$ cat src/rtl/if_fetch_stage.sv
// -----------------------------------------------------------------------------
// if_fetch_stage
//
// Instruction-fetch stage of an in-order pipeline. Issues one instruction
// memory request at a time, tracks it with a three-state FSM, and delivers
// fetched words into the IF/ID pipeline register (InstrD/PCD/PCPlus4D/ValidD).
// A one-entry skid buffer catches a response that lands while decode is
// stalled, so the memory never has to be asked twice for the same word.
// Redirects (taken branch / jump) flush IF/ID and the skid buffer, realign the
// PC to a word boundary, and drop the response of any fetch already in flight.
//
// Ports
//   clk         in   1      rising-edge clock for all state
//   reset       in   1      synchronous, active-high reset
//   Stall       in   1      decode hazard; hold IF/ID
//   Redirect    in   1      taken branch/jump; flush and refetch
//   RedirectPC  in   WIDTH  redirect target (low two bits ignored)
//   IMemReq     out  1      fetch request strobe, one cycle per request
//   IMemAddr    out  WIDTH  fetch address, meaningful while IMemReq=1
//   IMemRvalid  in   1      response strobe
//   IMemRdata   in   WIDTH  instruction word, valid with IMemRvalid
//   InstrD      out  WIDTH  IF/ID instruction
//   PCD         out  WIDTH  PC of InstrD
//   PCPlus4D    out  WIDTH  PCD + 4
//   ValidD      out  1      1 = real instruction, 0 = bubble
// -----------------------------------------------------------------------------
module if_fetch_stage #(
    parameter int               WIDTH    = 32,
    parameter logic [WIDTH-1:0] RESET_PC = 32'h0000_0000
) (
    input  logic             clk,
    input  logic             reset,
    input  logic             Stall,
    input  logic             Redirect,
    input  logic [WIDTH-1:0] RedirectPC,
    output logic             IMemReq,
    output logic [WIDTH-1:0] IMemAddr,
    input  logic             IMemRvalid,
    input  logic [WIDTH-1:0] IMemRdata,
    output logic [WIDTH-1:0] InstrD,
    output logic [WIDTH-1:0] PCD,
    output logic [WIDTH-1:0] PCPlus4D,
    output logic             ValidD
);

    // Canonical NOP (addi x0, x0, 0) used for bubbles.
    localparam logic [WIDTH-1:0] NOP_INSTR = WIDTH'(32'h0000_0013);
    localparam logic [WIDTH-1:0] PC_STEP   = WIDTH'(32'd4);

    typedef enum logic [1:0] {
        S_REQ     = 2'd0,  // free to issue a request
        S_WAIT    = 2'd1,  // request outstanding, response wanted
        S_DISCARD = 2'd2   // request outstanding, response to be dropped
    } fetch_state_e;

    fetch_state_e     state_q,     state_d;
    logic [WIDTH-1:0] pc_q,        pc_d;
    logic             buf_valid_q, buf_valid_d;
    logic [WIDTH-1:0] buf_instr_q, buf_instr_d;
    logic [WIDTH-1:0] buf_pc_q,    buf_pc_d;
    logic [WIDTH-1:0] instr_q,     instr_d;
    logic [WIDTH-1:0] pcd_q,       pcd_d;
    logic [WIDTH-1:0] pcp4_q,      pcp4_d;
    logic             valid_q,     valid_d;

    logic             req_fire_s;
    logic             rsp_take_s;
    logic [WIDTH-1:0] pc_plus4_s;
    logic [WIDTH-1:0] buf_pc_plus4_s;
    logic [WIDTH-1:0] redirect_pc_s;

    // Request strobe and helper terms. The request is a decode of registered
    // state; it is forced low while reset is held so nothing leaves the block
    // during reset.
    always_comb begin
        req_fire_s     = (state_q == S_REQ) && !buf_valid_q && !reset;
        rsp_take_s     = (state_q == S_WAIT) && IMemRvalid;
        pc_plus4_s     = pc_q + PC_STEP;
        buf_pc_plus4_s = buf_pc_q + PC_STEP;
        redirect_pc_s  = {RedirectPC[WIDTH-1:2], 2'b00};
        IMemReq        = req_fire_s;
        IMemAddr       = pc_q;
    end

    // Next-state logic for the FSM, PC, skid buffer and IF/ID register.
    always_comb begin
        state_d     = state_q;
        pc_d        = pc_q;
        buf_valid_d = buf_valid_q;
        buf_instr_d = buf_instr_q;
        buf_pc_d    = buf_pc_q;
        instr_d     = instr_q;
        pcd_d       = pcd_q;
        pcp4_d      = pcp4_q;
        valid_d     = valid_q;

        // FSM and PC advance for the normal (non-redirect) flow.
        case (state_q)
            S_REQ: begin
                // A response seen here has no matching request and is ignored.
                if (req_fire_s) begin
                    state_d = S_WAIT;
                end else begin
                    state_d = S_REQ;
                end
            end
            S_WAIT: begin
                if (IMemRvalid) begin
                    state_d = S_REQ;
                    if (!Redirect) begin
                        pc_d = pc_plus4_s;
                        if (Stall) begin
                            // Decode cannot take the word; park it.
                            buf_valid_d = 1'b1;
                            buf_instr_d = IMemRdata;
                            buf_pc_d    = pc_q;
                        end else begin
                            buf_valid_d = buf_valid_q;
                        end
                    end else begin
                        pc_d = pc_q;
                    end
                end else begin
                    state_d = S_WAIT;
                end
            end
            S_DISCARD: begin
                if (IMemRvalid) begin
                    state_d = S_REQ;
                end else begin
                    state_d = S_DISCARD;
                end
            end
            default: begin
                state_d = S_REQ;
            end
        endcase

        // Redirect overrides the flow above. A fetch still in flight (waiting,
        // being discarded, or issuing this cycle) must have its response
        // dropped. If that response arrives in this very cycle it has already
        // been consumed and dropped, so nothing remains outstanding and the
        // FSM can go straight back to issuing.
        if (Redirect) begin
            pc_d        = redirect_pc_s;
            buf_valid_d = 1'b0;
            if (req_fire_s ||
                (((state_q == S_WAIT) || (state_q == S_DISCARD)) && !IMemRvalid)) begin
                state_d = S_DISCARD;
            end else begin
                state_d = S_REQ;
            end
        end else begin
            pc_d = pc_d;
        end

        // IF/ID register: redirect bubble > stall hold > fresh response >
        // skid buffer > bubble. Bubbles keep PCD/PCPlus4D so the decode side
        // still sees the PC of the last real instruction.
        if (Redirect) begin
            instr_d = NOP_INSTR;
            valid_d = 1'b0;
        end else if (Stall) begin
            instr_d = instr_q;
            pcd_d   = pcd_q;
            pcp4_d  = pcp4_q;
            valid_d = valid_q;
        end else if (rsp_take_s) begin
            instr_d = IMemRdata;
            pcd_d   = pc_q;
            pcp4_d  = pc_plus4_s;
            valid_d = 1'b1;
        end else if (buf_valid_q) begin
            instr_d     = buf_instr_q;
            pcd_d       = buf_pc_q;
            pcp4_d      = buf_pc_plus4_s;
            valid_d     = 1'b1;
            buf_valid_d = 1'b0;
        end else begin
            instr_d = NOP_INSTR;
            valid_d = 1'b0;
        end
    end

    // State registers with synchronous reset.
    always_ff @(posedge clk) begin
        if (reset) begin
            state_q     <= S_REQ;
            pc_q        <= RESET_PC;
            buf_valid_q <= 1'b0;
            buf_instr_q <= NOP_INSTR;
            buf_pc_q    <= {WIDTH{1'b0}};
            instr_q     <= NOP_INSTR;
            pcd_q       <= {WIDTH{1'b0}};
            pcp4_q      <= {WIDTH{1'b0}};
            valid_q     <= 1'b0;
        end else begin
            state_q     <= state_d;
            pc_q        <= pc_d;
            buf_valid_q <= buf_valid_d;
            buf_instr_q <= buf_instr_d;
            buf_pc_q    <= buf_pc_d;
            instr_q     <= instr_d;
            pcd_q       <= pcd_d;
            pcp4_q      <= pcp4_d;
            valid_q     <= valid_d;
        end
    end

    assign InstrD   = instr_q;
    assign PCD      = pcd_q;
    assign PCPlus4D = pcp4_q;
    assign ValidD   = valid_q;

endmodule

$ cat config.mk
export PLATFORM = asap7
export DESIGN_NAME = if_fetch_stage
export DESIGN_NICKNAME = d
export VERILOG_FILES = /design/src/rtl/if_fetch_stage.sv
export SDC_FILE = /design/constraint.sdc
export NUM_CORES = 1
export LEC_CHECK = 0
export ABC_CLOCK_PERIOD_IN_PS = 275
export BUFFER_PORTS_ARGS = -buffer_cell BUFx4_ASAP7_75t_R
export CAP_MARGIN = 20
export CELL_PAD_IN_SITES_DETAIL_PLACEMENT = 0
export CELL_PAD_IN_SITES_GLOBAL_PLACEMENT = 2
export CORE_MARGIN = 2.5
export CORE_UTILIZATION = 37
export CORNER = BC
export CTS_BUF_LIST = BUFx2_ASAP7_75t_R BUFx4_ASAP7_75t_R BUFx8_ASAP7_75t_R
export CTS_CLUSTER_DIAMETER = 15
export CTS_CLUSTER_SIZE = 25
export DETAILED_ROUTE_END_ITERATION = 8
export PLACE_DENSITY = 0.82
export SKIP_CTS_REPAIR_TIMING = 1
export SYNTH_ARGS = -nofsm -noshare
export SYNTH_HDL_FRONTEND = slang
export SYNTH_SLANG_ARGS = --single-unit
$ cat constraint.sdc
# times in ps, capacitances in fF
create_clock -name clk -period 275 [get_ports clk]
set_input_delay 13.75 -clock clk [delete_from_list [all_inputs] [get_ports clk]]
set_output_delay 13.75 -clock clk [all_outputs]
set_load 2 [all_outputs]
# Yosys cells after proc, flatten, opt, wreduce, memory -nomap -nowiden
# Index checks and enable logic that the tools add are counted.
# word_totals
ff_bits,196
word_cells,59
input_bits,69
out_inout_bits,130
latchBits,0
mem_count,0
romBits,0
mem_bits_rw,0
# classes
addsub,2
shift,0
n_lt_le_gt_ge,0
bitwise_logic,2
n_eq_ne,2
mul,0
reduce_logical,18
mux,25
div_mod_pow,0
# ops
op,n
two-way mux 32 bit,9
"adder 32 x 3 -> 32 bit, second input constant",2
two-way mux 1 bit,12
two-way mux 2 bit,3
case mux 2 bit (3 select lines),1
nonzero test 2 bit,3
logical AND 1 bit,4
AND reduction 2 bit,2
AND reduction 4 bit,1
zero test 1 bit,3
AND reduction 3 bit,1
"== test 2 x 1 -> 1 bit, second input constant",1
"== test 2 bit, second input constant",1
zero test 2 bit,1
logical OR 1 bit,2
inverter 1 bit,2
OR reduction 2 bit,1

# Longest topological paths before layout
# Gate-level depths: netlist of run 1.
# depth
depth_word,8
ltp_mapped,10
mapped_depth_nobuf,6

# Worst setup path before layout of run 1
# Ideal clock, no wire load.
# synth_path
kind,register -> register
startpoint,reg buf_pc_q[3]
endpoint,reg pcp4_q[28] (netlist: PCPlus4D[28])
path_buffers,3
period_less_slack_ps,240.3
t_arrival_ps,227.2
path_slack_ps,34.7
stages_incl_launch_ff,10
cell_sequence,DFFHQNx1 -> OR4x1 -> BUFx6f -> OR3x1 -> BUFx6f -> OR3x2 -> BUFx6f -> OA21x2 -> OA211x2 -> AOI211x1
# synth_via
elab_chain_len,3
# synth_lines
item,line_no,rtl
from (decl),60,"logic [WIDTH-1:0] buf_pc_q, buf_pc_d;"
from (signal assigned),192,buf_pc_q <= {WIDTH{1'b0}};
from (signal assigned),202,buf_pc_q <= buf_pc_d;
adder 32 x 3 -> 32 bit,79,buf_pc_plus4_s = buf_pc_q + PC_STEP;
two-way mux 32 bit,173,end else if (buf_valid_q) begin
two-way mux 32 bit,168,end else if (rsp_take_s) begin
to (signal assigned),195,pcp4_q <= {WIDTH{1'b0}};
to (signal assigned),205,pcp4_q <= pcp4_d;
to (decl),63,"logic [WIDTH-1:0] pcp4_q, pcp4_d;"
# No other way between the ends. The select of a mux whose other input is x is not followed.
# A chain may end at the register's enable or synchronous reset.

# Final worst setup path of run 1
# layout_path
startpoint,reg pc_q[3] (netlist: IMemAddr[3])
endpoint,reg pc_q[18] (netlist: IMemAddr[18])
# layout_via
elab_chain_len,4
# layout_lines
item,line_no,rtl
from (decl),57,"logic [WIDTH-1:0] pc_q, pc_d;"
from (signal assigned),199,pc_q <= pc_d;
adder 32 x 3 -> 32 bit,78,pc_plus4_s = pc_q + PC_STEP;
two-way mux 32 bit,108,if (IMemRvalid) begin
two-way mux 32 bit,98,case (state_q)
two-way mux 32 bit,144,if (Redirect) begin
# No other way between the ends. The select of a mux whose other input is x is not followed.

==> impl_metrics.ini, run 1 <==
[yosys]
syn-mean-instance-area_um2 = 0.125
synth_warnings = 1
synthFlopType = DFFHQNx1
synth_area_um2 = 145
yosys.area.top_type = DFFHQNx1
synth-seq-cells = 188
async_flop_share_pct = 0
seq_area_frac_synth_pct = 37.8
ys_top_cells_by_area = DFFHQNx1 (38%), OA211x2 (11%), NAND2x1 (7.7%)
syn_inst = 1163
synthDistinctLibCells = 33
synth.top_cell.area_share_pct = 37.8

[timing]
finalHoldViolations = 0
worst-slew-pin-transition_ps = 113
slew_headroom_pct = 64.5
fin_skew_ps = 5.77
period_share_pct = 97.5
finalCriticalPeriod_ps = 268
setup_viol = 0
fmax_mhz = 3730
maxSlewViolCount = 0
hold_slack_ps = 4.56

[floorplanning]
die_x_um = 24.8
rows = 72
dieHeight_um = 24.8
die_area_um2 = 615
initial_utilization_pct = 37.9
ios = 199
coreArea_um2 = 383

[critical_path]
critPathMaxFanout = 13
crit_type = reg2reg
regToRegSetupSlack_ps = 7
critPathRequiredTime_ps = 331
path_cells = OR4x1 -> OR3x1 -> NOR2x1 -> XNOR2x2 -> AO21x1 -> OA211x2 -> BUFx2
worstPathArrival_ps = 325
start_kind = register
max_stage_delay_ps = 54
crit_path_top_delay_cell = OR3x1
end_kind = register

[layout]
antenna_cells = 0
area_delta_synth_final_pct = 26.1
final_util_pct = 47.7
final_cell_mix = BUFx4 (191), DFFHQNx1 (188), BUFx2 (184)
final_common_cell = BUFx4
layoutNonFillerInstCount = 1651
drive_above_1_share_pct = 47.2
nets = 1563

[route]
dr.pass1.iters = 4
drtAntennaViolNets = 0
viasPerCell = 7.06
vias = 11700
drtIter0Drc = 230
postRouteWirelength_um = 4030
wl_per_cell_um = 2.44
drc_errors = 0

[global_routing]
use_m3_pct = 13.7
overflow = 0
grt_use_m4_pct = 4.16
grt_pass1_vias = 9855
grt_max_degree = 57
grt.busiest_layer = M2
grtUsageTotal_pct = 7.50
grt_pass1_wl_um = 5780
m2_usage_pct = 16.1

[power_and_ir_drop]
switchingPower_uw = 549
power_mw = 2.10
p_clk_share_pct = 34.4
swShare_pct = 26.1
power_frac_seq_pct = 51.2
power_leakage_nw = 124
powerDensity_nw_per_um2 = 11500
vdd_drop_max_mv = 4.03
p_comb_share_pct = 14.4
intPower_mw = 1.55

[clock_network]
cts_root_buf = BUFx4
htreeDepth = 4
tritoncts = built
clock_latency_ps = 63
numCtsBuffers = 17
cts_buffer_depth = 2
cts_sinks = 188
clk_pin_slew_ps = 16

[place]
dp.cells = 1437
gp_congestion = 0.535
hpwl_um = 2830
port_buffers = 190

[flow_run]
maxCapViolCount = 0

[outcome]
status = complete, no violations

[hold_path]
hold_path.class = in2reg
[layout make-up]
| cell class | instances | area, um^2 |
|---|---|---|
| Clock inverter | 11 | 0.831 |
| Tie cell | 6 | 0.262 |
| Tap cell | 144 | 4.20 |
| Clock buffer | 21 | 3.40 |
| Sequential cell | 188 | 54.8 |
| Timing Repair Buffer | 414 | 37.3 |
| Inverter | 165 | 7.23 |
| Fill cell | 2081 | 200 |
| Multi-Input combinational cell | 702 | 74.9 |
[critical path, delay by kind of cell, from the launching register on]
| kind | cells | cell delay [ps] |
|---|---|---|
| compound gates | 2 | 39 |
| xor+xnor | 1 | 30 |
| buf+inv | 1 | 14 |
| flops | 1 | 48 |
| simple gates | 3 | 124 |
[cells by family after synthesis]
group                    after synthesis  synth area share (%)
other                                  1                0.0302
adder cells (fa/ha/maj)                1                0.0905
AND/OR/NAND/NOR                      308                  19.3
buffers and inverters                272                  10.7
flip-flops                           188                  37.8
XOR/XNOR                              29                  3.22
AO/OA/AOI/OAI                        364                  28.9
[flip-flops by register name, indices dropped and copies added (netlist names)]
| signal | count |
|---|---|
| InstrD | 32 |
| buf_instr_q | 32 |
| IMemAddr | 30 |
| PCD | 30 |
| PCPlus4D | 30 |
| buf_pc_q | 30 |
| state_q | 2 |
| ValidD | 1 |
| buf_valid_q | 1 |
[synth_stat cells (6+ instances only)]
cell type / n
XNOR2x2: 21
BUFx6f: 6
OAI21x1: 16
AND4x1: 27
OR2x2: 15
AOI211x1: 47
OA211x2: 134
INVx1: 165
AND3x1: 43
AO21x1: 85
XOR2x2: 7
OR4x1: 20
OA21x2: 67
OR5x1: 6
AOI21x1: 6
NOR2x1: 11
BUFx2: 100
OR3x1: 43
AND2x2: 10
NAND2x1: 127
DFFHQNx1: 188
[through the flow]
stage | setup slack [ps] | cell area, um^2 | TNS, ps
after floorplan | 34.7 | 145 | 0
after global placement | 21.9 | 165 | 0
after detailed placement | 20.5 | 165 | 0
after CTS | 19.9 | 170 | 0
after global routing | -0.516 | 183 | -0.516
final | 6.76 | 183 | 0
[routing by layer]
layer	wire length, um	vias to the layer above
M6	0	0
M4	454	127
M5	161	4
M1	-	4647
M7	0	-
M3	1870	565
M2	1540	6307
[final timing paths]
check / to / start / cells past startpoint
hold / removal: InstrD[3]$_SDFFE_PP0N_ / IMemRdata[3] / 4
setup reg to reg: IMemAddr[18]$_SDFFE_PP0P_ / IMemAddr[3]$_SDFFE_PP0P_ / 7
hold reg to reg: PCPlus4D[2]$_SDFFE_PP0P_ / PCPlus4D[2]$_SDFFE_PP0P_ / 1
setup / recovery: IMemAddr[18]$_SDFFE_PP0P_ / IMemAddr[3]$_SDFFE_PP0P_ / 7
[power by group through the flow]
stage	clock (mW)	sequential, mW	combinational [mW]
after global routing	0.767	1.08	0.318
after global placement	0	1.11	0.252
after floorplan	0	1.11	0.166
after detailed placement	0	1.11	0.252
after CTS	0.738	1.08	0.253
final	0.723	1.08	0.303
Note: power is estimated with default switching activity, not from simulation.
==> inputs of run 2 (changes only) <==
--- a/config.mk
+++ b/config.mk
@@ -17,6 +17,7 @@
 export CTS_CLUSTER_DIAMETER = 15
 export CTS_CLUSTER_SIZE = 25
 export DETAILED_ROUTE_END_ITERATION = 8
+export HOLD_SLACK_MARGIN = 8.0
 export PLACE_DENSITY = 0.82
 export SKIP_CTS_REPAIR_TIMING = 1
 export SYNTH_ARGS = -nofsm -noshare
==> impl_metrics.ini, run 2 (synthesis gave the netlist of run 1 again) <==
[layout]
multi_input_area_um2 = 74.9
drive_above_1_share_pct = 48.1
area_delta_synth_final_pct = 27.3
nets = 1587
final_common_cell = BUFx2
layoutNonFillerInstCount = 1675
final_util_pct = 48.2
design_area_um2 = 185
seqCellArea_um2 = 54.8
nFillCells = 2079
antenna_cells = 0
final_cell_mix = BUFx2 (208), BUFx4 (191), DFFHQNx1 (188)

[timing]
finalHoldViolations = 0
setup_viol = 0
slew_headroom_pct = 62.9
hold_slack_ps = 12.4
finalCriticalPeriod_ps = 269
fmax_mhz = 3720
setup_tns_ps = 0
period_share_pct = 97.8
fin_skew_ps = 5.74
maxSlewViolCount = 0
setup_slack_ps = 5.93
worst-slew-pin-transition_ps = 119

[clock_network]
cts_root_buf = BUFx4
numCtsBuffers = 17
tritoncts = built
clock_latency_ps = 63
cts_sinks = 188
clk_pin_slew_ps = 17
htreeDepth = 4
cts_buffer_depth = 2

[route]
postRouteWirelength_um = 4060
vias = 11800
drtAntennaViolNets = 0
dr.pass1.iters = 4
viasPerCell = 7.06
drtIter0Drc = 219
wl_per_cell_um = 2.42
drc_errors = 0

[critical_path]
critPathRequiredTime_ps = 331
end_kind = register
critPathMaxFanout = 13
worstPathArrival_ps = 325
start_kind = register
crit_type = reg2reg
regToRegSetupSlack_ps = 6

[place]
gp_congestion = 0.535
port_buffers = 190
dp.cells = 1437
hpwl_um = 2830
place_area_um2 = 165
dp_slack_ps = 20.5

[flow_run]
maxCapViolCount = 0

[power_and_ir_drop]
p_clk_share_pct = 34.3
swShare_pct = 26.2
vdd_drop_max_mv = 4.04
power_leakage_nw = 126
powerDensity_nw_per_um2 = 11400
power_mw = 2.11
switchingPower_uw = 553
p_comb_share_pct = 14.7
power_frac_seq_pct = 51.0
intPower_mw = 1.56

[global_routing]
grt_max_degree = 57
grt_pass1_wl_um = 5780
grtUsageTotal_pct = 7.50
grt_pass1_vias = 9855
overflow = 0

[floorplanning]
die_x_um = 24.8
dieHeight_um = 24.8
rows = 72
coreArea_um2 = 383
ios = 199
die_area_um2 = 615
initial_utilization_pct = 37.9

[outcome]
status = complete, no violations

[hold_path]
hold_path.class = in2reg
[run 2: final cells by class]
| class | instances | area share [%] |
|---|---|---|
| Multi-Input combinational cell | 702 | 40.6 |
| Sequential cell | 188 | 29.7 |
| Timing Repair Buffer | 438 | 21.1 |
| Inverter | 165 | 3.92 |
| Tap cell | 144 | 2.27 |
| Clock buffer | 21 | 1.84 |
| Clock inverter | 11 | 0.450 |
| Tie cell | 6 | 0.142 |
[run 2: power groups by stage]
stage | logic [mW] | registers, mW | clock network [mW]
finish | 0.310 | 1.08 | 0.725
global route | 0.326 | 1.08 | 0.767
CTS | 0.253 | 1.08 | 0.738
detailed placement | 0.252 | 1.11 | 0
global placement | 0.252 | 1.11 | 0
floorplan | 0.166 | 1.11 | 0
[run 2: path summary, 6_finish.rpt]
kind / cells past startpoint / end / startpoint
max: 7 / IMemAddr[18]$_SDFFE_PP0P_ / IMemAddr[3]$_SDFFE_PP0P_
min: 5 / PCPlus4D[2]$_SDFFE_PP0P_ / reset
max reg2reg: 7 / IMemAddr[18]$_SDFFE_PP0P_ / IMemAddr[3]$_SDFFE_PP0P_
min reg2reg: 1 / PCPlus4D[2]$_SDFFE_PP0P_ / PCPlus4D[2]$_SDFFE_PP0P_
[run 2: worst max-delay path: stages (launching register included)]
cell	delay [ps]
DFFHQNx1	48
OR4x1	40
OR3x1	55
NOR2x1	30
XNOR2x2	31
AO21x1	14
OA211x2	24
BUFx2	14
[run 2: layer usage]
| metal | up-vias | GRT usage [%] | share of wire [%] | wire length (um) |
|---|---|---|---|---|
| M1 | 4695 | - | - | - |
| M2 | 6440 | 16.1 | 38 | 1560 |
| M4 | 132 | 4.16 | 11 | 452 |
| M6 | 0 | 0 | 0 | 0 |
| M3 | 554 | 13.7 | 47 | 1890 |
| M7 | - | 0 | 0 | 0 |
| M5 | 4 | 2.87 | 3.8 | 156 |
==> inputs of run 3 (changes only) <==
--- a/config.mk
+++ b/config.mk
@@ -7,7 +7,7 @@
 export LEC_CHECK = 0
 export ABC_CLOCK_PERIOD_IN_PS = 275
 export BUFFER_PORTS_ARGS = -buffer_cell BUFx4_ASAP7_75t_R
-export CAP_MARGIN = 20
+export CAP_MARGIN = 25
 export CELL_PAD_IN_SITES_DETAIL_PLACEMENT = 0
 export CELL_PAD_IN_SITES_GLOBAL_PLACEMENT = 2
 export CORE_MARGIN = 2.5
@@ -18,7 +18,7 @@
 export CTS_CLUSTER_SIZE = 25
 export DETAILED_ROUTE_END_ITERATION = 8
 export HOLD_SLACK_MARGIN = 8.0
-export PLACE_DENSITY = 0.82
+export PLACE_DENSITY_LB_ADDON = 0.1
 export SKIP_CTS_REPAIR_TIMING = 1
 export SYNTH_ARGS = -nofsm -noshare
 export SYNTH_HDL_FRONTEND = slang
==> impl_metrics.ini, run 3 (synthesis gave the netlist of run 1 again) <==
[outcome]
status = complete, no violations

[clock_network]
clk_pin_slew_ps = 15
clock_latency_ps = 63
cts_buffer_depth = 2
cts_root_buf = BUFx4
htreeDepth = 4
tritoncts = built
cts_sinks = 188
numCtsBuffers = 17

[floorplanning]
die_x_um = 24.8
rows = 72
coreArea_um2 = 383
initial_utilization_pct = 37.9
die_area_um2 = 615
ios = 199
dieHeight_um = 24.8

[critical_path]
critPathRequiredTime_ps = 323
critPathMaxFanout = 12
worstPathArrival_ps = 316
crit_type = reg2reg
start_kind = register
end_kind = register

[place]
hpwl_um = 2830
dp_slack_ps = 12.9
port_buffers = 190
gp_congestion = 0.542
place_area_um2 = 165

[route]
viasPerCell = 6.99
postRouteWirelength_um = 4120
vias = 11800
drc_errors = 0
wl_per_cell_um = 2.44
dr.pass1.iters = 4
drtIter0Drc = 213
drtAntennaViolNets = 0

[layout]
final_cell_mix = BUFx2 (218), BUFx4 (191), DFFHQNx1 (188)
design_area_um2 = 185
nFillCells = 2143
drive_above_1_share_pct = 48.4
area_delta_synth_final_pct = 27.6
final_common_cell = BUFx2
nets = 1598
antenna_cells = 0

[global_routing]
grt_pass1_wl_um = 5880
use_m3_pct = 13.7
m2_usage_pct = 17.6
grt.busiest_layer = M2
grt_max_degree = 57
overflow = 0
grt_use_m4_pct = 3.71
grtUsageTotal_pct = 7.66
grt_pass1_vias = 9756

[power_and_ir_drop]
switchingPower_uw = 573
power_mw = 2.10
power_frac_seq_pct = 51.3
swShare_pct = 27.2
power_leakage_nw = 126
p_comb_share_pct = 14.8
vdd_drop_max_mv = 3.98
p_clk_share_pct = 33.9
powerDensity_nw_per_um2 = 11400
intPower_mw = 1.53

[timing]
period_share_pct = 97.4
fmax_mhz = 3730
maxSlewViolCount = 0
setup_tns_ps = 0
hold_slack_ps = 7.08
slew_headroom_pct = 14.4
setup_slack_ps = 7.02
worst-slew-pin-transition_ps = 274
fin_skew_ps = 4.86
finalHoldViolations = 0
rsz0062_at_grt = false
setup_viol = 0
finalCriticalPeriod_ps = 268

[flow_run]
maxCapViolCount = 0

[hold_path]
hold_path.class = in2reg
-- run 3: worst paths after layout --
| kind | slack [ps] | end | cells after the start | start |
|---|---|---|---|---|
| worst max register to register | 7 | PCPlus4D[27]$_SDFFE_PP0P_ | 6 | buf_pc_q[5]$_SDFFE_PP0P_ |
| worst min-delay path | 7 | PCPlus4D[28]$_SDFFE_PP0P_ | 4 | reset |
| worst min register to register | 36 | PCPlus4D[2]$_SDFFE_PP0P_ | 1 | PCPlus4D[2]$_SDFFE_PP0P_ |
| worst max-delay path | 7 | PCPlus4D[27]$_SDFFE_PP0P_ | 6 | buf_pc_q[5]$_SDFFE_PP0P_ |
-- run 3: per-stage QoR --
step | instances | utilization (%)
2_1_floorplan | 1168 | -
3_3_place_gp | 1436 | 43.1
3_5_place_dp | 1436 | 43.1
4_1_cts | 1468 | 44.2
5_1_grt | 1686 | 48.3
6_report | 1686 | 48.3
-- run 3: worst max-delay path, cell delays in order (launching register included) --
cell,delay (ps)
DFFHQNx1,46
OR4x1,50
OR3x1,43
OR3x2,47
OA21x2,26
OA211x2,22
AOI211x1,11
-- run 3: cell type report --
type                            instances  area (um^2)  share of cell area [%]
Sequential cell                       188         54.8                    29.6
Tap cell                              144         4.20                    2.27
Tie cell                                6        0.262                   0.142
Inverter                              165         7.23                    3.91
Clock buffer                           17         2.90                    1.57
Timing Repair Buffer                  449         39.6                    21.4
Clock inverter                         15         1.21                   0.654
Multi-Input combinational cell        702         74.9                    40.5
-- run 3: power by group through the flow --
stage | registers (mW) | clock network, mW | logic [mW]
after floorplan | 1.11 | 0 | 0.166
after global placement | 1.11 | 0 | 0.251
after detailed placement | 1.11 | 0 | 0.251
after CTS | 1.08 | 0.725 | 0.252
after global routing | 1.08 | 0.753 | 0.327
final | 1.08 | 0.713 | 0.312
-- run 3: metal layers --
metal,vias to the layer above,wire length [um]
M5,0,157
M4,137,378
M3,539,1890
M7,-,0
M6,0,0
M1,4717,-
M2,6393,1690
